Note: the PDK is modified. The flow below ran on ASAP7 with modified .lib files, in which the cells' delays, pin capacitances and power were randomly rescaled. The results are therefore not those of the original ASAP7. The other PDK files (.lef, .gds, wire RC) are unchanged.

==> src/rtl/rf_pkg.sv <==
// Shared index map and sizing helpers for the parametrised register file.
// Optional feature macro: RF_INC_SATURATE_EN (saturating increments).
package rf_pkg;

  localparam int unsigned IDX_AR   = 0;
  localparam int unsigned IDX_DR   = 1;
  localparam int unsigned IDX_PC   = 2;
  localparam int unsigned IDX_IR   = 3;
  localparam int unsigned IDX_AC   = 4;
  localparam int unsigned GPR_BASE = 5;

  // Wide enough for the largest legal configuration (27 GPRs -> 34 entries)
  typedef logic [5:0] rf_idx_t;

  function automatic int unsigned sel_w(input int unsigned num_gpr);
    return $clog2(7 + num_gpr);
  endfunction

endpackage

==> src/rtl/param_register_file_gpr.sv <==
// One general-purpose register: clear beats write, write beats increment.
// With RF_INC_SATURATE_EN the increment sticks at all-ones and flags it.
module rf_gpr_cell #(
  parameter int unsigned DATA_W = 16,
  parameter logic        INC_EN = 1'b0
) (
  input  logic              clk,
  input  logic              rst_n,
  input  logic              clr,
  input  logic              wen,
  input  logic [DATA_W-1:0] wdata,
  input  logic              inc,
`ifdef RF_INC_SATURATE_EN
  output logic              sat,
`endif
  output logic [DATA_W-1:0] q
);

  logic [DATA_W-1:0] q_r;
  logic [DATA_W-1:0] d_s;
  logic              bump_s;

  // Next-state selection in priority order
  always_comb begin
    bump_s = INC_EN && inc && !clr && !wen;
`ifdef RF_INC_SATURATE_EN
    sat = bump_s && (q_r == {DATA_W{1'b1}});
`endif
    if (clr) begin
      d_s = '0;
    end else if (wen) begin
      d_s = wdata;
    end else if (bump_s) begin
`ifdef RF_INC_SATURATE_EN
      d_s = (q_r == {DATA_W{1'b1}}) ? q_r : q_r + DATA_W'(1);
`else
      d_s = q_r + DATA_W'(1);
`endif
    end else begin
      d_s = q_r;
    end
  end

  // Register storage
  always_ff @(posedge clk or negedge rst_n) begin
    if (!rst_n) begin
      q_r <= '0;
    end else begin
      q_r <= d_s;
    end
  end

  assign q = q_r;

endmodule

==> src/rtl/param_register_file.sv <==
// Core datapath register file: AR/DR/PC/IR/AC, NUM_GPR general registers and
// constant IDX/IDY. Optional macro RF_INC_SATURATE_EN adds saturation + INC_SAT.
module param_register_file
  import rf_pkg::*;
#(
  parameter int unsigned          DATA_W   = 16,
  parameter int unsigned          NUM_GPR  = 7,
  parameter logic [DATA_W-1:0]    CORE_X   = '0,
  parameter logic [DATA_W-1:0]    CORE_Y   = '0,
  parameter logic [NUM_GPR-1:0]   INC_MASK = 7'b0000010
) (
  input  logic                        clk,
  input  logic                        rst_n,
  input  logic                        WEN,
  input  logic [sel_w(NUM_GPR)-1:0]   WSEL,
  input  logic                        REN,
  input  logic [sel_w(NUM_GPR)-1:0]   RSEL,
  input  logic                        MEMREAD,
  input  logic [DATA_W-1:0]           DIN,
  input  logic [DATA_W-1:0]           BIN,
  input  logic [DATA_W-1:0]           INSIN,
  input  logic [NUM_GPR-1:0]          CLR,
  input  logic [NUM_GPR-1:0]          INC,
  input  logic                        PCINC,
  input  logic                        ALU_LD,
  input  logic [sel_w(NUM_GPR)-1:0]   ALU_SEL,
  output logic [DATA_W-1:0]           BOUT,
  output logic [DATA_W-1:0]           ALUOUT,
  output logic [DATA_W-1:0]           DMADDR,
  output logic [DATA_W-1:0]           IMADDR,
  output logic [DATA_W-1:0]           DOUT,
  output logic [DATA_W-1:0]           ACOUT,
  output logic [DATA_W-1:0]           IROUT,
`ifdef RF_INC_SATURATE_EN
  output logic                        INC_SAT,
`endif
  output logic                        RD_ERR
);

  localparam int unsigned        SEL_W   = sel_w(NUM_GPR);
  localparam int unsigned        NUM_REG = 7 + NUM_GPR;
  localparam int unsigned        IDX_X   = GPR_BASE + NUM_GPR;
  localparam int unsigned        IDX_Y   = IDX_X + 1;
  localparam logic [SEL_W-1:0]   MAX_SEL = SEL_W'(IDX_Y);

  logic [DATA_W-1:0]  ar_r, dr_r, pc_r, ir_r, ac_r, alu_r;
  logic               rd_err_r;
  logic [DATA_W-1:0]  wdata_s, regout_s, alu_d_s, pc_nxt_s;
  logic               wr_ok_s, err_s;
  logic               we_ar_s, we_dr_s, we_pc_s, we_ir_s, we_ac_s;
  logic [NUM_GPR-1:0] gpr_we_s;
  logic [DATA_W-1:0]  gpr_q_s [NUM_GPR];
  logic [DATA_W-1:0]  regs_s  [NUM_REG];
`ifdef RF_INC_SATURATE_EN
  logic               inc_sat_r;
  logic               pc_sat_s;
  logic [NUM_GPR-1:0] gpr_sat_s;
`endif

  // Write decode and illegal-index detection; IDX/IDY decode to no target
  always_comb begin
    wdata_s = MEMREAD ? DIN : BIN;
    wr_ok_s = WEN && (WSEL <= MAX_SEL);
    err_s   = (REN && (RSEL > MAX_SEL)) || (WEN && (WSEL > MAX_SEL)) ||
              (ALU_LD && (ALU_SEL > MAX_SEL));
    we_ar_s = wr_ok_s && (WSEL == SEL_W'(IDX_AR));
    we_dr_s = wr_ok_s && (WSEL == SEL_W'(IDX_DR));
    we_pc_s = wr_ok_s && (WSEL == SEL_W'(IDX_PC));
    we_ir_s = wr_ok_s && (WSEL == SEL_W'(IDX_IR));
    we_ac_s = wr_ok_s && (WSEL == SEL_W'(IDX_AC));
    for (int g = 0; g < NUM_GPR; g++) begin
      gpr_we_s[g] = wr_ok_s && (WSEL == SEL_W'(GPR_BASE + g));
    end
  end

  // PC next value: a bus write overrides the increment
  always_comb begin
    pc_nxt_s = pc_r;
`ifdef RF_INC_SATURATE_EN
    pc_sat_s = 1'b0;
`endif
    if (we_pc_s) begin
      pc_nxt_s = wdata_s;
    end else if (PCINC) begin
`ifdef RF_INC_SATURATE_EN
      pc_sat_s = (pc_r == {DATA_W{1'b1}});
      pc_nxt_s = pc_sat_s ? pc_r : pc_r + DATA_W'(1);
`else
      pc_nxt_s = pc_r + DATA_W'(1);
`endif
    end else begin
      pc_nxt_s = pc_r;
    end
  end

  for (genvar g = 0; g < NUM_GPR; g++) begin : g_gpr
    rf_gpr_cell #(
      .DATA_W (DATA_W),
      .INC_EN (INC_MASK[g])
    ) u_cell (
      .clk   (clk),
      .rst_n (rst_n),
      .clr   (CLR[g]),
      .wen   (gpr_we_s[g]),
      .wdata (wdata_s),
      .inc   (INC[g]),
`ifdef RF_INC_SATURATE_EN
      .sat   (gpr_sat_s[g]),
`endif
      .q     (gpr_q_s[g])
    );
  end

  // Flatten the index map and select the read and ALU operands
  always_comb begin
    regs_s[IDX_AR] = ar_r;
    regs_s[IDX_DR] = dr_r;
    regs_s[IDX_PC] = pc_r;
    regs_s[IDX_IR] = ir_r;
    regs_s[IDX_AC] = ac_r;
    for (int g = 0; g < NUM_GPR; g++) begin
      regs_s[GPR_BASE + g] = gpr_q_s[g];
    end
    regs_s[IDX_X] = CORE_X;
    regs_s[IDX_Y] = CORE_Y;
    regout_s = '0;
    alu_d_s  = '0;
    for (int i = 0; i < NUM_REG; i++) begin
      regout_s = (REN && (RSEL == SEL_W'(i))) ? regs_s[i] : regout_s;
      alu_d_s  = (ALU_SEL == SEL_W'(i)) ? regs_s[i] : alu_d_s;
    end
  end

  // Special-purpose registers, ALU operand latch and sticky flags
  always_ff @(posedge clk or negedge rst_n) begin
    if (!rst_n) begin
      ar_r     <= '0;
      dr_r     <= '0;
      pc_r     <= '0;
      ir_r     <= '0;
      ac_r     <= '0;
      alu_r    <= '0;
      rd_err_r <= 1'b0;
`ifdef RF_INC_SATURATE_EN
      inc_sat_r <= 1'b0;
`endif
    end else begin
      if (we_ar_s) ar_r <= wdata_s;
      if (we_dr_s) dr_r <= wdata_s;
      if (we_ir_s) ir_r <= INSIN;
      if (we_ac_s) ac_r <= wdata_s;
      pc_r <= pc_nxt_s;
      if (ALU_LD) alu_r <= alu_d_s;
      rd_err_r <= rd_err_r | err_s;
`ifdef RF_INC_SATURATE_EN
      inc_sat_r <= inc_sat_r | pc_sat_s | (|gpr_sat_s);
`endif
    end
  end

  assign BOUT   = MEMREAD ? DIN : regout_s;
  assign ALUOUT = alu_r;
  assign DMADDR = ar_r;
  assign IMADDR = pc_r;
  assign DOUT   = dr_r;
  assign ACOUT  = ac_r;
  assign IROUT  = ir_r;
  assign RD_ERR = rd_err_r;
`ifdef RF_INC_SATURATE_EN
  assign INC_SAT = inc_sat_r;
`endif

endmodule

==> config.mk <==
export PLATFORM = asap7
export DESIGN_NAME = param_register_file
export DESIGN_NICKNAME = d
export VERILOG_FILES = /design/src/rtl/rf_pkg.sv /design/src/rtl/param_register_file_gpr.sv /design/src/rtl/param_register_file.sv
export SDC_FILE = /design/constraint.sdc
export NUM_CORES = 1
export LEC_CHECK = 0
export BUFFER_PORTS_ARGS = -buffer_cell BUFx2_ASAP7_75t_R
export CORE_UTILIZATION = 54
export CORNER = TC
export DETAILED_ROUTE_END_ITERATION = 10
export PLACE_DENSITY = 0.87
export SLEW_MARGIN = 20
export SYNTH_ARGS = -nofsm -noshare
export SYNTH_HDL_FRONTEND = slang
export SYNTH_SLANG_ARGS = --single-unit
export TC_NLDM_LIB_FILES = /design/modified/asap7sc7p5t_AO_RVT_TT_nldm_211120.lib /design/modified/asap7sc7p5t_INVBUF_RVT_TT_nldm_220122.lib /design/modified/asap7sc7p5t_OA_RVT_TT_nldm_211120.lib /design/modified/asap7sc7p5t_SIMPLE_RVT_TT_nldm_211120.lib /design/modified/asap7sc7p5t_SEQ_RVT_TT_nldm_220123.lib
==> constraint.sdc <==
# times in ps, capacitances in fF
create_clock -name clk -period 344 [get_ports clk]
set_input_delay 34.4 -clock clk [delete_from_list [all_inputs] [get_ports clk]]
set_output_delay 34.4 -clock clk [all_outputs]
set_load 0.5 [all_outputs]
==> asap7_excerpts/config.mk <==
# From asap7/config.mk (excerpt)
# A value set with ?= is a default, which the design's own settings replace.
export DONT_USE_CELLS          = *x1p*_ASAP7* *xp*_ASAP7*
export DONT_USE_CELLS          += SDF* ICG*
export IO_PLACER_H             ?= M4
export IO_PLACER_V             ?= M5
export PLACE_DENSITY ?= 0.60
export MIN_ROUTING_LAYER       ?= M2
export MIN_CLK_ROUTING_LAYER   ?= M4
export MAX_ROUTING_LAYER       ?= M7
==> asap7_excerpts/tech.lef <==
# From asap7/lef/asap7_tech_1x_201209.lef (excerpt)
LAYER M1
  TYPE ROUTING ;
  DIRECTION VERTICAL ;
  PITCH 0.036 ;
  WIDTH 0.018 ;
END M1
LAYER M2
  TYPE ROUTING ;
  DIRECTION HORIZONTAL ;
  WIDTH 0.018 ;
  PITCH 0.045 0.036 ;
END M2
LAYER M3
  TYPE ROUTING ;
  DIRECTION VERTICAL ;
  PITCH 0.036 ;
  WIDTH 0.018 ;
END M3
LAYER M4
  TYPE ROUTING ;
  DIRECTION HORIZONTAL ;
  PITCH 0.048 ;
  WIDTH 0.024 ;
END M4
LAYER M5
  TYPE ROUTING ;
  DIRECTION VERTICAL ;
  PITCH 0.048 ;
  WIDTH 0.024 ;
END M5
LAYER M6
  TYPE ROUTING ;
  DIRECTION HORIZONTAL ;
  PITCH 0.064 ;
  WIDTH 0.032 ;
END M6
LAYER M7
  TYPE ROUTING ;
  DIRECTION VERTICAL ;
  PITCH 0.064 ;
  WIDTH 0.032 ;
  TYPE ROUTING ;
  DIRECTION VERTICAL ;
END M7
# From asap7/lef/asap7sc7p5t_28_R_1x_220121a.lef (excerpt)
SITE asap7sc7p5t
  CLASS CORE ;
  SIZE 0.054 BY 0.270 ;
END asap7sc7p5t
==> asap7_excerpts/setRC.tcl <==
# From asap7/setRC.tcl (excerpt)
# Resistance in kohm and capacitance in fF, per um of wire. Final timing uses extracted values instead.
set_layer_rc -layer M2 -resistance 4.62311E-02 -capacitance 1.84542E-01
set_layer_rc -layer M3 -resistance 3.63251E-02 -capacitance 1.53955E-01
set_layer_rc -layer M4 -resistance 2.03083E-02 -capacitance 1.89434E-01
set_layer_rc -layer M5 -resistance 1.93005E-02 -capacitance 1.71593E-01
set_layer_rc -layer M6 -resistance 1.18619E-02 -capacitance 1.76146E-01
set_layer_rc -layer M7 -resistance 1.25311E-02 -capacitance 1.47030E-01
set_wire_rc -signal -resistance 3.23151E-02 -capacitance 1.73323E-01
set_wire_rc -clock -resistance 5.13971E-02 -capacitance 1.44549E-01
==> asap7_excerpts/modified/cells.lib <==
/* Modified .lib (not the original ASAP7 values) */
/* An excerpt, not the whole library; the values are the modified ones that the flow read. Cells:
   for some kinds of gate, the type with the most instances after synthesis of the first run. Some
   cells of the worst setup path after layout of the first run are included. Some of that path's
   arcs have their delay table, with only the index points near the path's slews and loads. Of an
   arc's conditions, only those that set its delay on the path are kept. The other tables are
   samples, cut to their first index points. All files have the units and conditions of the first.
   Everything else is left out. */
/* /design/modified/asap7sc7p5t_AO_RVT_TT_nldm_211120.lib (modified) */
library (asap7sc7p5t_AO_RVT_TT_nldm_211120) {
  delay_model : table_lookup;
  capacitive_load_unit (1,ff);
  leakage_power_unit : "1pW";
  time_unit : "1ps";
  voltage_unit : "1V";
  input_threshold_pct_fall : 50;
  input_threshold_pct_rise : 50;
  nom_voltage : 0.7;
  output_threshold_pct_fall : 50;
  output_threshold_pct_rise : 50;
  slew_lower_threshold_pct_fall : 10;
  slew_lower_threshold_pct_rise : 10;
  slew_upper_threshold_pct_fall : 90;
  slew_upper_threshold_pct_rise : 90;
  lu_table_template (delay_template_7x7_x1) {
    variable_1 : input_net_transition;
    variable_2 : total_output_net_capacitance;
  }
  cell (AO21x1_ASAP7_75t_R) {
    area : 0.08748;
    leakage_power () {
      value : 111.626;
    }
    pin (Y) {
      direction : output;
      function : "(A1 * A2) + (B)";
      timing () {
        related_pin : "A1";
        timing_sense : positive_unate;
        timing_type : combinational;
        cell_rise (delay_template_7x7_x1) {
          index_1 ("5, 10");
          index_2 ("0.72, 1.44, 2.88");
          values ( \
            "10.4337, 12.4815, 16.2027", \
            "11.127, 13.1738, 16.8916" \
          );
        }
      }
    }
    pin (A1) {
      direction : input;
      capacitance : 0.600507;
    }
    pin (A2) {
      direction : input;
      capacitance : 0.615622;
    }
    pin (B) {
      direction : input;
      capacitance : 0.616396;
    }
  }
}
/* /design/modified/asap7sc7p5t_INVBUF_RVT_TT_nldm_220122.lib (modified) */
library (asap7sc7p5t_INVBUF_RVT_TT_nldm_211120) {
  lu_table_template (delay_template_7x7_x1) {
    variable_1 : input_net_transition;
    variable_2 : total_output_net_capacitance;
  }
  cell (BUFx2_ASAP7_75t_R) {
    area : 0.0729;
    leakage_power () {
      value : 109.141;
    }
    pin (Y) {
      direction : output;
      function : "A";
      timing () {
        related_pin : "A";
        timing_sense : positive_unate;
        timing_type : combinational;
        cell_fall (delay_template_7x7_x1) {
          index_1 ("5, 10");
          index_2 ("1.44, 2.88, 5.76");
          values ( \
            "13.113, 15.2776, 19.0142", \
            "14.3096, 16.4895, 20.2266" \
          );
        }
      }
    }
    pin (A) {
      direction : input;
      capacitance : 0.587707;
    }
  }
  cell (INVx1_ASAP7_75t_R) {
    area : 0.04374;
    leakage_power () {
      value : 66.5064;
    }
    pin (Y) {
      direction : output;
      function : "!A";
      timing () {
        related_pin : "A";
        timing_sense : negative_unate;
        timing_type : combinational;
        cell_rise (delay_template_7x7_x1) {
          index_1 ("5, 10, 20");
          index_2 ("0.72, 1.44");
          values ( \
            "4.14429, 5.90475", \
            "5.21962, 6.96954", \
            "6.95592, 9.16116" \
          );
        }
      }
    }
    pin (A) {
      direction : input;
      capacitance : 0.743914;
    }
  }
}
/* /design/modified/asap7sc7p5t_OA_RVT_TT_nldm_211120.lib (modified) */
library (asap7sc7p5t_OA_RVT_TT_nldm_211120) {
  lu_table_template (delay_template_7x7_x1) {
    variable_1 : input_net_transition;
    variable_2 : total_output_net_capacitance;
  }
  power_lut_template (power_template_7x7_x1) {
    variable_1 : input_transition_time;
    variable_2 : total_output_net_capacitance;
  }
  cell (OA211x2_ASAP7_75t_R) {
    area : 0.11664;
    leakage_power () {
      value : 185.382;
    }
    pin (Y) {
      direction : output;
      function : "(A1 * B * C) + (A2 * B * C)";
      internal_power () {
        related_pin : "C";
        when : "(!A1 * A2 * B)";
        rise_power (power_template_7x7_x1) {
          index_1 ("5, 10");
          index_2 ("1.44, 2.88");
          values ( \
            "0.156908, 0.162062", \
            "0.155264, 0.160534" \
          );
        }
      }
    }
    pin (A1) {
      direction : input;
      capacitance : 0.512497;
    }
    pin (A2) {
      direction : input;
      capacitance : 0.542753;
    }
    pin (B) {
      direction : input;
      capacitance : 0.413503;
    }
    pin (C) {
      direction : input;
      capacitance : 0.424677;
    }
  }
  cell (OA21x2_ASAP7_75t_R) {
    area : 0.10206;
    pin (Y) {
      direction : output;
      function : "(A1 * B) + (A2 * B)";
      timing () {
        related_pin : "B";
        timing_sense : positive_unate;
        timing_type : combinational;
        when : "(A1 * !A2)";
        cell_fall (delay_template_7x7_x1) {
          index_1 ("20, 40");
          index_2 ("1.44, 2.88");
          values ( \
            "12.9383, 14.6696", \
            "16.4688, 18.2659" \
          );
        }
      }
    }
    pin (A1) {
      direction : input;
      capacitance : 0.582418;
    }
    pin (A2) {
      direction : input;
      capacitance : 0.614136;
    }
    pin (B) {
      direction : input;
      capacitance : 0.601287;
    }
  }
  cell (OAI22x1_ASAP7_75t_R) {
    area : 0.1458;
    pin (Y) {
      direction : output;
      function : "(!A1 * !A2) + (!B1 * !B2)";
      timing () {
        related_pin : "A1";
        timing_sense : negative_unate;
        timing_type : combinational;
        when : "(!A2 * B1 * !B2)";
        cell_fall (delay_template_7x7_x1) {
          index_1 ("80, 160");
          index_2 ("0.72, 1.44");
          values ( \
            "13.689, 16.0677", \
            "17.7816, 21.035" \
          );
        }
      }
    }
    pin (A1) {
      direction : input;
      capacitance : 1.12378;
    }
    pin (A2) {
      direction : input;
      capacitance : 1.26861;
    }
    pin (B1) {
      direction : input;
      capacitance : 1.02769;
    }
    pin (B2) {
      direction : input;
      capacitance : 1.17788;
    }
  }
}
/* /design/modified/asap7sc7p5t_SIMPLE_RVT_TT_nldm_211120.lib (modified) */
library (asap7sc7p5t_SIMPLE_RVT_TT_nldm_211120) {
  lu_table_template (delay_template_7x7_x1) {
    variable_1 : input_net_transition;
    variable_2 : total_output_net_capacitance;
  }
  power_lut_template (power_template_7x7_x1) {
    variable_1 : input_transition_time;
    variable_2 : total_output_net_capacitance;
  }
  cell (AND2x2_ASAP7_75t_R) {
    area : 0.08748;
    leakage_power () {
      value : 125.82;
    }
    pin (Y) {
      direction : output;
      function : "(A * B)";
      timing () {
        related_pin : "A";
        timing_sense : positive_unate;
        timing_type : combinational;
        cell_rise (delay_template_7x7_x1) {
          index_1 ("5, 10, 20");
          index_2 ("1.44, 2.88, 5.76");
          values ( \
            "14.9124, 17.6622, 22.4398", \
            "15.842, 18.5835, 23.3795", \
            "17.6136, 20.3504, 25.1342" \
          );
        }
      }
    }
    pin (A) {
      direction : input;
      capacitance : 0.589658;
    }
    pin (B) {
      direction : input;
      capacitance : 0.642113;
    }
  }
  cell (NAND2x1_ASAP7_75t_R) {
    area : 0.08748;
    leakage_power () {
      value : 108.57;
    }
    pin (Y) {
      direction : output;
      function : "(!A) + (!B)";
      timing () {
        related_pin : "A";
        timing_sense : negative_unate;
        timing_type : combinational;
        cell_rise (delay_template_7x7_x1) {
          index_1 ("5, 10, 20");
          index_2 ("0.72, 1.44, 2.88");
          values ( \
            "6.12249, 7.87137, 11.2825", \
            "7.13457, 8.94086, 12.3406", \
            "9.29291, 11.0652, 14.507" \
          );
        }
      }
      internal_power () {
        related_pin : "B";
        rise_power (power_template_7x7_x1) {
          index_1 ("5, 10");
          index_2 ("0.72, 1.44, 2.88");
          values ( \
            "0.118276, 0.122981, 0.126792", \
            "0.113623, 0.117309, 0.121573" \
          );
        }
      }
    }
    pin (A) {
      direction : input;
      capacitance : 1.34665;
    }
    pin (B) {
      direction : input;
      capacitance : 1.34685;
    }
  }
  cell (NOR2x1_ASAP7_75t_R) {
    area : 0.08748;
    leakage_power () {
      value : 73.8565;
    }
    pin (Y) {
      direction : output;
      function : "(!A * !B)";
      timing () {
        related_pin : "A";
        timing_sense : negative_unate;
        timing_type : combinational;
        cell_rise (delay_template_7x7_x1) {
          index_1 ("5, 10, 20");
          index_2 ("0.72, 1.44");
          values ( \
            "6.07748, 7.91469", \
            "7.06208, 8.91379", \
            "8.62534, 10.6858" \
          );
        }
      }
    }
    pin (A) {
      direction : input;
      capacitance : 1.27173;
    }
    pin (B) {
      direction : input;
      capacitance : 1.29182;
    }
  }
  cell (OR3x1_ASAP7_75t_R) {
    area : 0.08748;
    leakage_power () {
      value : 99.7744;
    }
    pin (Y) {
      direction : output;
      function : "(A) + (B) + (C)";
    }
    pin (A) {
      direction : input;
      capacitance : 0.745301;
    }
    pin (B) {
      direction : input;
      capacitance : 0.696858;
    }
    pin (C) {
      direction : input;
      capacitance : 0.697218;
    }
  }
  cell (OR4x1_ASAP7_75t_R) {
    area : 0.10206;
    pin (Y) {
      direction : output;
      function : "(A) + (B) + (C) + (D)";
      timing () {
        related_pin : "B";
        timing_sense : positive_unate;
        timing_type : combinational;
        cell_fall (delay_template_7x7_x1) {
          index_1 ("10, 20");
          index_2 ("0.72, 1.44, 2.88");
          values ( \
            "35.0016, 39.0397, 45.5688", \
            "37.1609, 41.1882, 47.7166" \
          );
        }
      }
    }
    pin (A) {
      direction : input;
      capacitance : 0.751181;
    }
    pin (B) {
      direction : input;
      capacitance : 0.695337;
    }
    pin (C) {
      direction : input;
      capacitance : 0.690199;
    }
    pin (D) {
      direction : input;
      capacitance : 0.714712;
    }
  }
  cell (TIEHIx1_ASAP7_75t_R) {
    area : 0.04374;
    leakage_power () {
      value : 0.850528;
    }
    pin (H) {
      direction : output;
      function : "1";
    }
  }
  cell (XNOR2x2_ASAP7_75t_R) {
    area : 0.16038;
    leakage_power () {
      value : 231.806;
    }
    pin (Y) {
      direction : output;
      function : "(A * B) + (!A * !B)";
      timing () {
        related_pin : "A";
        timing_sense : positive_unate;
        timing_type : combinational;
        when : "B";
        cell_rise (delay_template_7x7_x1) {
          index_1 ("5, 10, 20");
          index_2 ("1.44, 2.88, 5.76");
          values ( \
            "15.4174, 18.0193, 22.4877", \
            "16.2303, 18.8319, 23.3011", \
            "17.8131, 20.4061, 24.8586" \
          );
        }
      }
    }
    pin (A) {
      direction : input;
      capacitance : 1.11855;
    }
    pin (B) {
      direction : input;
      capacitance : 1.0814;
    }
  }
}
/* /design/modified/asap7sc7p5t_SEQ_RVT_TT_nldm_220123.lib (modified) */
library (asap7sc7p5t_SEQ_RVT_TT_nldm_220123) {
  lu_table_template (delay_template_7x7) {
    variable_1 : input_net_transition;
    variable_2 : total_output_net_capacitance;
  }
  power_lut_template (passive_power_template_7x1) {
    variable_1 : input_transition_time;
  }
  cell (DFFASRHQNx1_ASAP7_75t_R) {
    area : 0.37908;
    leakage_power () {
      value : 357.808;
    }
    pin (QN) {
      direction : output;
      function : "IQN";
      timing () {
        related_pin : "CLK";
        timing_sense : non_unate;
        timing_type : rising_edge;
        cell_rise (delay_template_7x7) {
          index_1 ("10, 20, 40");
          index_2 ("5.76, 11.52");
          values ( \
            "79.2216, 103.015", \
            "82.5131, 106.326", \
            "87.9796, 111.769" \
          );
        }
      }
    }
    pin (CLK) {
      direction : input;
      capacitance : 0.661946;
      internal_power () {
        when : "(!D * !RESETN * !SETN * !QN)";
        rise_power (passive_power_template_7x1) {
          index_1 ("5, 10, 20");
          values ( \
            "0.149528, 0.1479, 0.145168" \
          );
        }
      }
    }
    pin (D) {
      direction : input;
      capacitance : 0.803201;
    }
    pin (RESETN) {
      direction : input;
      capacitance : 1.0579;
    }
    pin (SETN) {
      direction : input;
      capacitance : 1.54361;
    }
    ff (IQN,IQNN) {
      clear : "!SETN";
      clocked_on : "CLK";
      next_state : "!D";
      preset : "!RESETN";
    }
  }
}
# results with the modified .lib
=== Word-level counts from Yosys, hierarchy flattened ===
Index checks and enable logic that the tools add are counted.

* Output and inout bits: 113
* Bits in registers: 209
* Bits of input ports: 81

* Reduce and logical (&&, ||, !) cells: 47
* $add $sub $neg: 2
* Bitwise operators: 1
* Magnitude comparators: 4
* Equality and inequality tests: 37
* Muxes and demuxes: 47

{| class="wikitable"
|+ Operators with widths
! kind !! number
|-
| $mux 16 || 47
|-
| $eq 4x4->1 const B || 16
|-
| $eq 4x3->1 const B || 12
|-
| $add 16x1->16 const B || 2
|-
| $logic_and 1x1->1 || 32
|-
| $eq 4x2->1 const B || 6
|-
| $reduce_bool 2->1 || 7
|-
| $eq 4x1->1 const B || 3
|-
| $gt 4x4->1 const B || 3
|-
| $logic_not 4->1 || 3
|-
| $le 4x4->1 const B || 1
|-
| $reduce_bool 3->1 || 1
|-
| $logic_not 1->1 || 2
|-
| $logic_or 1x1->1 || 2
|-
| $or 1x1->1 || 1
|}

=== Depth between registers and ports, before layout ===
Gate-level depths: netlist of the first run.

* Depth after elaboration: 17
* Depth in mapped cells: 9

=== Modules after synthesis ===
Synthesis of the first run repeated with hierarchy kept, for this count alone.

* Cell total of the unflattened synthesis: 1,658
* Area total of the unflattened synthesis: 214.384 µm²

{| class="wikitable"
|+ Modules (own cells, without submodules)
! module !! area each (µm²) !! instances !! seq. area each (µm²) !! cells each
|-
| param_register_file || 122.895 || 1 || 36.771 || 1,004
|-
| rf_gpr_cell (g_gpr[0].u_cell ...) || 12.451 || 6 || 6.065 || 87
|-
| rf_gpr_cell (g_gpr[1].u_cell) || 16.782 || 1 || 6.065 || 132
|}

=== Worst setup path before layout of the first run ===
OpenSTA, ideal clock, no wires.

* Path type: register -> register
* From: reg pc_r[0], in the netlist IMADDR[0]
* To: reg pc_r[15], in the netlist IMADDR[15]
* Setup time: 18.0 ps
* Period minus slack after synthesis: 334.2 ps
* Cell stages (with the launch flop): 7
* Buffers on the path: 0
* Setup slack: 9.8 ps
* Required time: 326.0 ps
* Arrival: 316.3 ps
* Cells stage by stage: DFFASRHQNx1 -> OR4x1 -> OR5x2 -> OR4x2 -> OR4x1 -> XNOR2x1 -> AO21x2

* Longest elaborated chain between the ends: 3

{| class="wikitable"
|+ RTL lines
! element !! RTL line !! RTL
|-
| start: declaration || param_register_file.sv:46 || <nowiki>logic [DATA_W-1:0] ar_r, dr_r, pc_r, ir_r, ac_r, alu_r;</nowiki>
|-
| start signal: assignment || param_register_file.sv:152 || <nowiki>pc_r <= pc_nxt_s;</nowiki>
|-
| $add 16x1->16 || param_register_file.sv:89 || <nowiki>pc_nxt_s = pc_r + DATA_W'(1);</nowiki>
|-
| $mux 16 || param_register_file.sv:84 || <nowiki>end else if (PCINC) begin</nowiki>
|-
| $mux 16 || param_register_file.sv:82 || <nowiki>if (we_pc_s) begin</nowiki>
|}

No other way between the ends. The select of a mux whose other input is x is not followed.
A chain may end at the register's enable or synchronous reset.

=== Worst setup path after layout of the first run ===
* From: reg pc_r[13], in the netlist IMADDR[13]
* To: out BOUT[13]

* Longest elaborated chain between the ends: 13

{| class="wikitable"
|+ RTL lines
! element !! RTL line !! RTL
|-
| $mux 16 (12 in series) || param_register_file.sv:129 || <nowiki>regout_s = (REN && (RSEL == SEL_W'(i))) ? regs_s[i] : regout_s;</nowiki>
|-
| $mux 16 || param_register_file.sv:161 || <nowiki>assign BOUT = MEMREAD ? DIN : regout_s;</nowiki>
|-
| end: declaration || param_register_file.sv:27 || <nowiki>output logic [DATA_W-1:0] BOUT,</nowiki>
|}

No other way between the ends.

=== The excerpt's cells in the synthesized netlist of the first run ===
{| class="wikitable"
|+ Instances and area
! library cell !! number !! area of all instances (µm²)
|-
| DFFASRHQNx1 || 209 || 79.228
|-
| NAND2x1 || 168 || 14.697
|-
| OA211x2 || 137 || 15.980
|-
| INVx1 || 136 || 5.949
|-
| BUFx2 || 130 || 9.477
|-
| AO21x1 || 109 || 9.535
|-
| OA21x2 || 95 || 9.696
|-
| OR3x1 || 60 || 5.249
|-
| AND2x2 || 57 || 4.986
|-
| OAI22x1 || 40 || 5.832
|-
| NOR2x1 || 36 || 3.149
|-
| OR4x1 || 32 || 3.266
|-
| XNOR2x2 || 16 || 2.566
|-
| TIEHIx1 || 1 || 0.044
|-
| types not in the excerpt (21) || 198 || 26.652
|-
| all cells || 1,424 || 196.305
|}

=== Slew, load and delay along the final worst setup path of the first run ===
Loads are pin plus wire capacitance. Wire resistance can move a delay away from a plain table lookup.

* Path type: register -> output
* Clock arrival at the launching flip-flop: 73.3 ps

{| class="wikitable"
|+ Arcs
! library cell !! arc !! transitions !! wire delay to the input (ps) !! input transition (ps) !! fanout !! load capacitance (fF) !! arc delay (ps)
|-
| DFFASRHQNx1 || CLK->QN || rise->rise || 0.0 || 12.3 || 6 || 8.15 || 89.0
|-
| OAI22x1 || A1->Y || rise->fall || 2.4 || 85.0 || 1 || 0.79 || 14.2
|-
| OR4x1 || B->Y || fall->fall || 0.1 || 15.5 || 1 || 1.02 || 37.8
|-
| OR4x1 || B->Y || fall->fall || 0.1 || 15.9 || 1 || 1.67 || 41.3
|-
| OA21x2 || B->Y || fall->fall || 0.2 || 22.1 || 1 || 0.61 || 12.3
|-
| BUFx2 || A->Y || fall->fall || 0.0 || 5.0 || 1 || 0.83 || 12.2
|}

* Arrival: 283.0 ps
* Required time: 309.6 ps
* Setup slack: 26.6 ps

# results with the modified .lib
==> results of run 1 <==
-- cell type report --
type | instances | area (sq um)
sequential | 209 | 79.2
fill | 1790 | 128
tie | 209 | 9.14
multi-input combinational | 948 | 102
clock inverter | 4 | 0.569
timing repair buffer | 302 | 23.2
inverter | 136 | 5.95
clock buffer | 46 | 7.36
tap | 140 | 4.08
-- tightest hold or removal path, delay by kind of cell --
family | cells | cell delay [ps]
buf+inv | 5 | 68
-- power breakdown --
| part | switching, mW | internal [mW] |
|---|---|---|
| sequential | 0.146 | 0.361 |
| combinational | 0.354 | 0.264 |
| clock | 0.352 | 0.286 |
| total | 0.852 | 0.911 |
-- state kept, by name, summed over array words and instances (netlist names) --
| register | flops |
|---|---|
| IMADDR | 16 |
| g_gpr.u_cell.q | 112 |
| ALUOUT | 16 |
| RD_ERR | 1 |
| DMADDR | 16 |
| IROUT | 16 |
| DOUT | 16 |
| ACOUT | 16 |
-- cell families after synthesis --
family	Yosys count
AOI/OAI and AO/OA	515
and+or+nand+nor	413
buffers and inverters	266
DFF	209
xor gates and xnor gates	20
other	1
-- layout by cell type, fill, tap and decap left out, types with 14 or more instances in the layout --
| master | netlist | routed |
|---|---|---|
| BUFx2 | 130 | 244 |
| DFFASRHQNx1 | 209 | 209 |
| TIEHIx1 | 1 | 209 |
| NAND2x1 | 168 | 168 |
| OA211x2 | 137 | 137 |
| INVx1 | 136 | 136 |
| AO21x1 | 109 | 109 |
| OA21x2 | 95 | 95 |
| BUFx3 | 0 | 63 |
| OR3x1 | 60 | 60 |
| AND2x2 | 57 | 57 |
| OA22x2 | 57 | 57 |
| OAI22x1 | 40 | 40 |
| NOR2x1 | 36 | 36 |
| OR4x1 | 32 | 32 |
| BUFx8 | 0 | 26 |
| AND3x1 | 21 | 21 |
| AO221x1 | 18 | 18 |
| XNOR2x2 | 16 | 16 |
| OA222x2 | 16 | 16 |
| AND4x1 | 14 | 14 |
-- metrics by stage --
stage / cells / cell area (sq um) / worst slack (ps)
final: 1994 / 231 / 26.6
after global routing: 1994 / 231 / 24.9
after CTS: 1992 / 231 / 30.4
after detailed placement: 1886 / 219 / 39.1
after global placement: 1886 / 219 / 40.9
after floorplan: 1632 / 205 / 9.79
-- final timing paths --
check / slack (ps) / to / depth (start not counted) / start
setup / recovery: 27 / BOUT[13] / 5 / IMADDR[13]$_DFFE_PN0P_
hold / removal: 0.05 / g_gpr[1].u_cell.q[3]$_DFFE_PN0P_ / 5 / rst_n
setup reg to reg: 34 / IMADDR[15]$_DFFE_PN0P_ / 6 / IMADDR[4]$_DFFE_PN0P_
hold reg to reg: 53 / ALUOUT[0]$_DFFE_PN0P_ / 1 / ALUOUT[0]$_DFFE_PN0P_
max in group asynchronous: 267 / IROUT[15]$_DFFE_PN0P_ / 5 / rst_n
min in group clk: 2 / IMADDR[0]$_DFFE_PN0P_ / 4 / PCINC
-- layer usage --
layer / global-route usage [%] / vias to the layer above / part of all wire [%]
M7: 0.0515 / - / 0.062
M6: 0 / 2 / 0.37
M3: 33.2 / 2402 / 46
M1: - / 5714 / -
M5: 5.18 / 16 / 5.1
M2: 38.4 / 9254 / 27
M4: 7.80 / 359 / 22
==> flow_metrics.tcl, run 1 <==
set metrics [dict create \
    crit_path_end_kind "output pin" \
    clock_path_buffers 3 \
    grt_pass1_wl_um 9170 \
    synth_area_leader_cell "DFFASRHQNx1" \
    grt_pass1_vias 15100 \
    rsz0062_at_grt "false" \
    postCtsSetupRepairBufs 0 \
    drt-m2-wl_um 1720 \
    finalCritPeriodShare_pct 92.3 \
    cts_resized 0 \
    ys_seq_area_share_pct 40.4 \
    synth_comb_area_leader "compound AO/OA/AOI/OAI gates" \
    drv_slew 0 \
    layout-drive-gt1-share_pct 40.3 \
    die_area_sq_um 444 \
    coreArea_sq_um 359 \
    io_pins 194 \
    start_util_pct 54.6 \
    num_antenna_cells 0 \
    syn_area_per_cell_sq_um 0.138 \
    fin_tns_setup_ps 0 \
    max_freq_ghz 3.15 \
    synth_area_sq_um 196 \
    ant_nets 0 \
    grt_start_max_net_pins 88 \
    yosys_warnings 1 \
    worst_pin_slew_ps 209 \
    synth.top_cell.area_share_pct 40.4 \
    synth_xor_area_share_pct 1.65 \
    cp_common_cell "OR4x1" \
    period_minus_slack_ps 317 \
    drc_errors 0 \
    synthCells 1424 \
    status "finished clean" \
    synthAdderAreaFrac_pct 0 \
    holdWs_ps 0.0486 \
    place_hpwl_um 4540 \
    die_h_um 21.1 \
    cts_tree "done" \
    synthToLayoutAreaGrowth_pct 17.7 \
    root_buffer "BUFx4" \
    wl_m3_um 2970 \
    critPathArrivalTime_ps 283 \
    required_ps 310 \
    crit_type "register to output pin" \
    grt_overflow 0 \
    row_count 70 \
    worst_setup_hold_path_clk_slew_ps 12 \
    vias_per_cell 8.90 \
    wl_um 6460 \
    crit_buf_inv 1 \
    fp.dieW_um 21.1 \
    p_per_area_nw_per_um2 7630 \
    path_delay_family "flip-flops" \
    finalSetupViolCount 0 \
    crit_chain "OAI22x1, OR4x1, OR4x1, OA21x2, BUFx2" \
    synthSimpleGateAreaFrac_pct 19.0 \
    synthArstFlopShare_pct 100 \
    report.final.hold_viol_count 0 \
    cts.sinks 209 \
    avgRoutedWirePerCell_um 3.24 \
    htreeDepth 1 \
    maxCapViolCount 0 \
    final_nets 1915 \
    drt-initial-drc-count 659 \
    synth_ff_type "DFFASRHQNx1" \
    yosysUniqueCellTypes 35 \
    routabilityCongestion 0.685 \
    slew_headroom_pct 34.8 \
    wl_m4_um 1420 \
    io_buffer_count 187 \
    leakagePower_nw 181 \
    crit_path_max_incr_delay_ps 89 \
    num_vias 17700 \
    ys_ff_latch 209 \
    ys_top_cells_by_area "DFFASRHQNx1 40%, OA211x2 8.1%, NAND2x1 7.5%" \
    start_kind "register" \
    cts_hold_buf 56 \
    power_mw 1.76 \
    post-synth-top-count-cell "DFFASRHQNx1" \
    post-route-util_pct 64.3 \
    firstDrtPassIters 5 \
    cts_buffers 28 \
    clock_skew_ps 7.20 \
    crit_fanout 6 \
    cpMaxStageDelayCell "DFFASRHQNx1" \
    globalRouteTotalUtil_pct 17.1 \
    yosys-top-cells-count "209 x DFFASRHQNx1, 168 x NAND2x1, 137 x OA211x2" \
    synth_compound_area_share_pct 31.1 \
    clk_latency_ps 74 \
    peakVddDrop_mv 2.89 \
    hold_path.class "primary input to asynchronous set/reset pin" \
]
Note: power is estimated with default switching activity, not from simulation.
==> run 2, diff against run 1 <==
Settings changed: PLACE_DENSITY 0.87 to 0.81.
# results with the modified .lib
==> run 2 against run 1 <==
Effect of this change: wire length up 1.8%; die area unchanged; via count shrank 0.21%; maximum frequency fell by 3.9%; clock power hardly changed; highest routed layer is now M6.
==> flow_metrics.tcl, run 2 (synthesized netlist as in run 1, its figures left out) <==
set metrics [dict create \
    hold_depth 5 \
    reg2reg_depth 6 \
    slew_headroom_pct 48.0 \
    finalSetupViolCount 0 \
    layout-drive-gt1-share_pct 40.5 \
    die_h_um 21.1 \
    crit_buf_inv 1 \
    cts_tree "done" \
    min_from "INC[1]" \
    io_buffer_count 187 \
    io_pins 194 \
    path_delay_family "flip-flops" \
    status "finished clean" \
    holdWs_ps 4.09 \
    reg2reg_to "IMADDR[15]$_DFFE_PN0P_" \
    critPathArrivalTime_ps 296 \
    vias_per_cell 8.86 \
    avgRoutedWirePerCell_um 3.29 \
    coreArea_sq_um 359 \
    report.final.hold_viol_count 0 \
    rsz0062_at_grt "false" \
    crit_fanout 6 \
    num_vias 17700 \
    required_ps 310 \
    period_minus_slack_ps 330 \
    timing.rr.start "IMADDR[5]$_DFFE_PN0P_" \
    start_util_pct 54.6 \
    place_hpwl_um 4640 \
    grt_overflow 0 \
    routabilityCongestion 0.672 \
    cts_resized 0 \
    mostFrequentLayoutCell "BUFx2" \
    layout_common_cells "244 x BUFx2, 209 x DFFASRHQNx1, 209 x TIEHIx1" \
    row_count 70 \
    p_seq_share_pct 28.8 \
    num_antenna_cells 0 \
    globalRouteTotalUtil_pct 17.4 \
    drt-initial-drc-count 676 \
    p_clk_share_pct 36.0 \
    p_switching_mw 0.836 \
    peakVddDrop_mv 2.88 \
    combPwrFrac_pct 35.2 \
    n_fill_cell 1836 \
    max_freq_ghz 3.03 \
    cts.sinks 209 \
    fp.dieW_um 21.1 \
    crit_path_max_incr_delay_ps 90 \
    ant_nets 0 \
    finalCritPeriodShare_pct 96.0 \
    synthToLayoutAreaGrowth_pct 18.3 \
    clk_latency_ps 73 \
    cpMaxStageDelayCell "DFFASRHQNx1" \
    drc_errors 0 \
    worst_setup_hold_path_clk_slew_ps 13 \
    final_nets 1924 \
    p_per_area_nw_per_um2 7600 \
    worst_pin_slew_ps 166 \
    grt_start_max_net_pins 52 \
    swShare_pct 47.4 \
    grt_pass1_vias 15200 \
    firstDrtPassIters 4 \
    drv_slew 0 \
    cts_buffers 28 \
    regArea_sq_um 79.2 \
    reg2reg_slack_ps 32 \
    crit_chain "OR4x1, OA211x2, AND4x1, OA211x2, AOI21x1, BUFx2" \
    leakagePower_nw 183 \
    worstHoldEndpoint "g_gpr[1].u_cell.q[0]$_DFFE_PN0P_" \
    hold_path.class "primary input to register" \
    fin_tns_setup_ps 0 \
    start_kind "register" \
    die_area_sq_um 444 \
    grt_pass1_wl_um 9240 \
    multiInputGateArea_sq_um 102 \
    cp_common_cell "OA211x2" \
    internal_power_mw 0.928 \
    maxCapViolCount 0 \
    largest_reg_flops 112 \
    clock_path_buffers 3 \
    htreeDepth 1 \
    clock_skew_ps 6.85 \
    wl_um 6580 \
    crit_type "register to output pin" \
    crit_path_end_kind "output pin" \
    root_buffer "BUFx4" \
]
-- run 2: cell type report --
type	instances	share of cell area, %
Clock buffer	47	3.36
Inverter	136	2.56
Multi-Input combinational cell	948	43.8
Sequential cell	209	34.1
Tap cell	140	1.76
Tie cell	209	3.94
Timing Repair Buffer	311	10.5
-- run 2: layer usage --
| metal | track usage, % | part of all wire (%) | wire [um] |
|---|---|---|---|
| M7 | 0 | 0 | 0 |
| M6 | 0.187 | 0.26 | 17 |
| M5 | 4.26 | 4.2 | 276 |
| M4 | 9.12 | 22 | 1460 |
| M3 | 34.1 | 46 | 3040 |
| M2 | 38.1 | 27 | 1780 |
-- run 2: repair_timing --
item,CTS,global route
endpoints found under the hold margin,77,4
setup buffers,0,0
setup endpoints to repair,0,0
hold buffers,56,2
-- run 2: how the worst max path moves through the flow --
stage	start	end	slack, ps	depth (start not counted)
floorplan	IMADDR[0]$_DFFE_PN0P_	IMADDR[15]$_DFFE_PN0P_	10	6
global placement	IMADDR[5]$_DFFE_PN0P_	IMADDR[15]$_DFFE_PN0P_	41	6
detailed placement	IMADDR[5]$_DFFE_PN0P_	IMADDR[15]$_DFFE_PN0P_	37	6
CTS	IMADDR[12]$_DFFE_PN0P_	BOUT[12]	20	6
global route	IMADDR[12]$_DFFE_PN0P_	BOUT[12]	10	6
finish	IMADDR[12]$_DFFE_PN0P_	BOUT[12]	14	6
-- run 2: stage by stage --
stage	total power [mW]	setup slack, ps	cell area [sq um]	std cells	util [%]
2_1_floorplan	0.863	9.79	205	1632	-
5_1_grt	1.81	9.64	232	2000	64.6
4_1_cts	1.74	20.0	231	1996	64.4
3_5_place_dp	1.10	37.4	220	1893	61.1
3_3_place_gp	1.09	40.9	220	1893	61.1
6_report	1.76	13.9	232	2000	64.6
-- run 2: tightest hold or removal path, cell delays in order --
cell and delay, ps:
BUFx2 11, XOR2x2 15, NOR2x1 5, AO21x1 10
AND2x2 13
-- run 2: power by group through the flow --
stage          combinational (mW)  clock, mW  sequential [mW]
2_1_floorplan               0.375          0            0.488
3_3_place_gp                0.582          0            0.504
3_5_place_dp                0.592          0            0.505
4_1_cts                     0.611      0.630            0.500
5_1_grt                     0.646      0.654            0.507
6_report                    0.622      0.635            0.508
==> run 3, diff against run 2 <==
Settings changed: SKIP_LAST_GASP from default to 1.
Clock period 344 ps to 290 ps, I/O delays scaled along.
# results with the modified .lib
==> run 3 against run 2 <==
Effect of this change: highest routed layer unchanged; wire length increased by 1.4%; global-route usage rose by 0.46 points; clock skew increased by 2.5 ps; register-to-register slack worse by 31 ps; via count grew 0.82%; count of clock-buffer cells in the layout unchanged; the flow now finishes with violations (negative setup slack); core utilization up 2.0 points.
==> flow_metrics.tcl, run 3 (synthesized netlist as in run 1, its figures left out) <==
set metrics [dict create \
    routabilityCongestion 0.676 \
    post_dp_cell_area_sq_um 222 \
    critPathArrivalTime_ps 264 \
    worst_pin_slew_ps 205 \
    cts_tree "done" \
    layout_common_cells "261 x BUFx2, 209 x DFFASRHQNx1, 209 x TIEHIx1" \
    final_area_sq_um 239 \
    finalCritPeriodShare_pct 101 \
    violations "negative setup slack" \
    final_nets 2002 \
    grt_pass1_wl_um 9490 \
    grt.busiest_layer "M2" \
    regArea_sq_um 79.2 \
    grt_start_max_net_pins 44 \
    layout-drive-gt1-share_pct 43.1 \
    hold_path.class "primary input to register" \
    p_clk_share_pct 36.1 \
    use_m3_pct 34.3 \
    rsz0062_at_grt "true" \
    start_kind "register" \
    fp.dieW_um 21.1 \
    min_from "BIN[13]" \
    io_buffer_count 187 \
    htreeDepth 1 \
    die_area_sq_um 444 \
    place_hpwl_um 4660 \
    drc_errors 0 \
    swShare_pct 47.7 \
    grt_pass1_vias 15500 \
    crit_fanout 2 \
    leakagePower_nw 193 \
    multiInputGateArea_sq_um 102 \
    io_pins 194 \
    ant_nets 0 \
    report.final.hold_viol_count 0 \
    wl_um 6670 \
    start_util_pct 54.6 \
    period_minus_slack_ps 293 \
    internal_power_mw 1.13 \
    required_ps 261 \
    root_buffer "BUFx4" \
    finalSetupViolCount 3 \
    dp_slack_ps -0.766 \
    drv_slew 0 \
    max_freq_ghz 3.42 \
    power_mw 2.17 \
    crit_path_end_kind "output pin" \
    crit_start "IMADDR[8]$_DFFE_PN0P_" \
    p_per_area_nw_per_um2 9060 \
    vias_per_cell 8.57 \
    n_fill_cell 1811 \
    m4_usage_pct 9.31 \
    peakVddDrop_mv 3.45 \
    worst_setup_hold_path_clk_slew_ps 12 \
    p_seq_share_pct 26.7 \
    coreArea_sq_um 359 \
    cts_buffers 28 \
    clock_path_buffers 3 \
    globalRouteTotalUtil_pct 17.9 \
    num_vias 17900 \
    die_h_um 21.1 \
    cts.sinks 209 \
    crit_type "register to output pin" \
    largest_reg_flops 112 \
    mostFrequentLayoutCell "BUFx2" \
    combPwrFrac_pct 37.2 \
    gr-usage-m2_pct 39.3 \
    slew_headroom_pct 35.9 \
    synthToLayoutAreaGrowth_pct 21.9 \
    num_antenna_cells 0 \
    firstDrtPassIters 4 \
    p_switching_mw 1.03 \
    avgRoutedWirePerCell_um 3.20 \
    fin_ws_ps -2.51 \
    clock_skew_ps 9.40 \
    status "finished, violations left" \
    grt_overflow 0 \
    timing.rr.start "IMADDR[5]$_DFFE_PN0P_" \
    fin_tns_setup_ps -4.58 \
    drt-initial-drc-count 727 \
    row_count 70 \
    holdWs_ps 0.330 \
    clk_latency_ps 77 \
    maxCapViolCount 0 \
]
[run 3: changes by cell type in the layout (fill, tap and decap cells not counted), moves of 2 or more]
cell     change
BUFx3       +51
BUFx2       +17
BUFx6f      +10
BUFx16f      -2
BUFx12       +3
INVx3        +4
[run 3: worst paths after layout]
| check | slack, ps | end | cells past startpoint |
|---|---|---|---|
| setup / recovery | -3 | BOUT[8] | 6 |
| hold / removal | 0.3 | DMADDR[13]$_DFFE_PN0P_ | 3 |
| setup reg to reg | 1 | IMADDR[15]$_DFFE_PN0P_ | 6 |
| hold reg to reg | 53 | ALUOUT[5]$_DFFE_PN0P_ | 1 |
| max in group asynchronous | 188 | IROUT[6]$_DFFE_PN0P_ | 6 |
| min in group asynchronous | 7 | DMADDR[0]$_DFFE_PN0P_ | 6 |
[run 3: critical path: stages (launching register included)]
cell and delay, ps:
DFFASRHQNx1 59, BUFx3 18, OAI22x1 7, OR4x1 39, OR4x1 42, OA21x2 13
BUFx3 11
[run 3: layer usage]
metal / vias up / wire, um
M7: - / 0
M6: 0 / 13
M5: 16 / 330
M4: 303 / 1520
M3: 2326 / 3040
M2: 9323 / 1770
M1: 5888 / -
[run 3: metrics by stage]
| step | cells | utilization [%] |
|---|---|---|
| finish | 2083 | 66.6 |
| CTS | 2067 | 66.2 |
| global route | 2083 | 66.6 |
| floorplan | 1632 | - |
| detailed placement | 1916 | 61.9 |
| global placement | 1916 | 61.9 |
[run 3: final cells by class]
type	count	area share, %
multi-input combinational	948	42.5
sequential	209	33.1
timing repair buffer	389	13.0
tie	209	3.82
clock buffer	47	3.26
inverter	136	2.48
tap	140	1.71
clock inverter	5	0.158
[run 3: power by group through the flow]
stage,Combinational [mW],Sequential [mW],Clock (mW)
global placement,0.711,0.590,0
detailed placement,0.721,0.590,0
CTS,0.784,0.572,0.774
floorplan,0.445,0.579,0
global route,0.838,0.579,0.804
finish,0.807,0.578,0.783
[run 3: what timing repair did]
action,CTS,global route
endpoints found under the setup margin,10,10
hold endpoints to repair,89,7
resized for setup,1,4
hold buffers,78,2
pin swaps,7,14
setup buffers,21,15
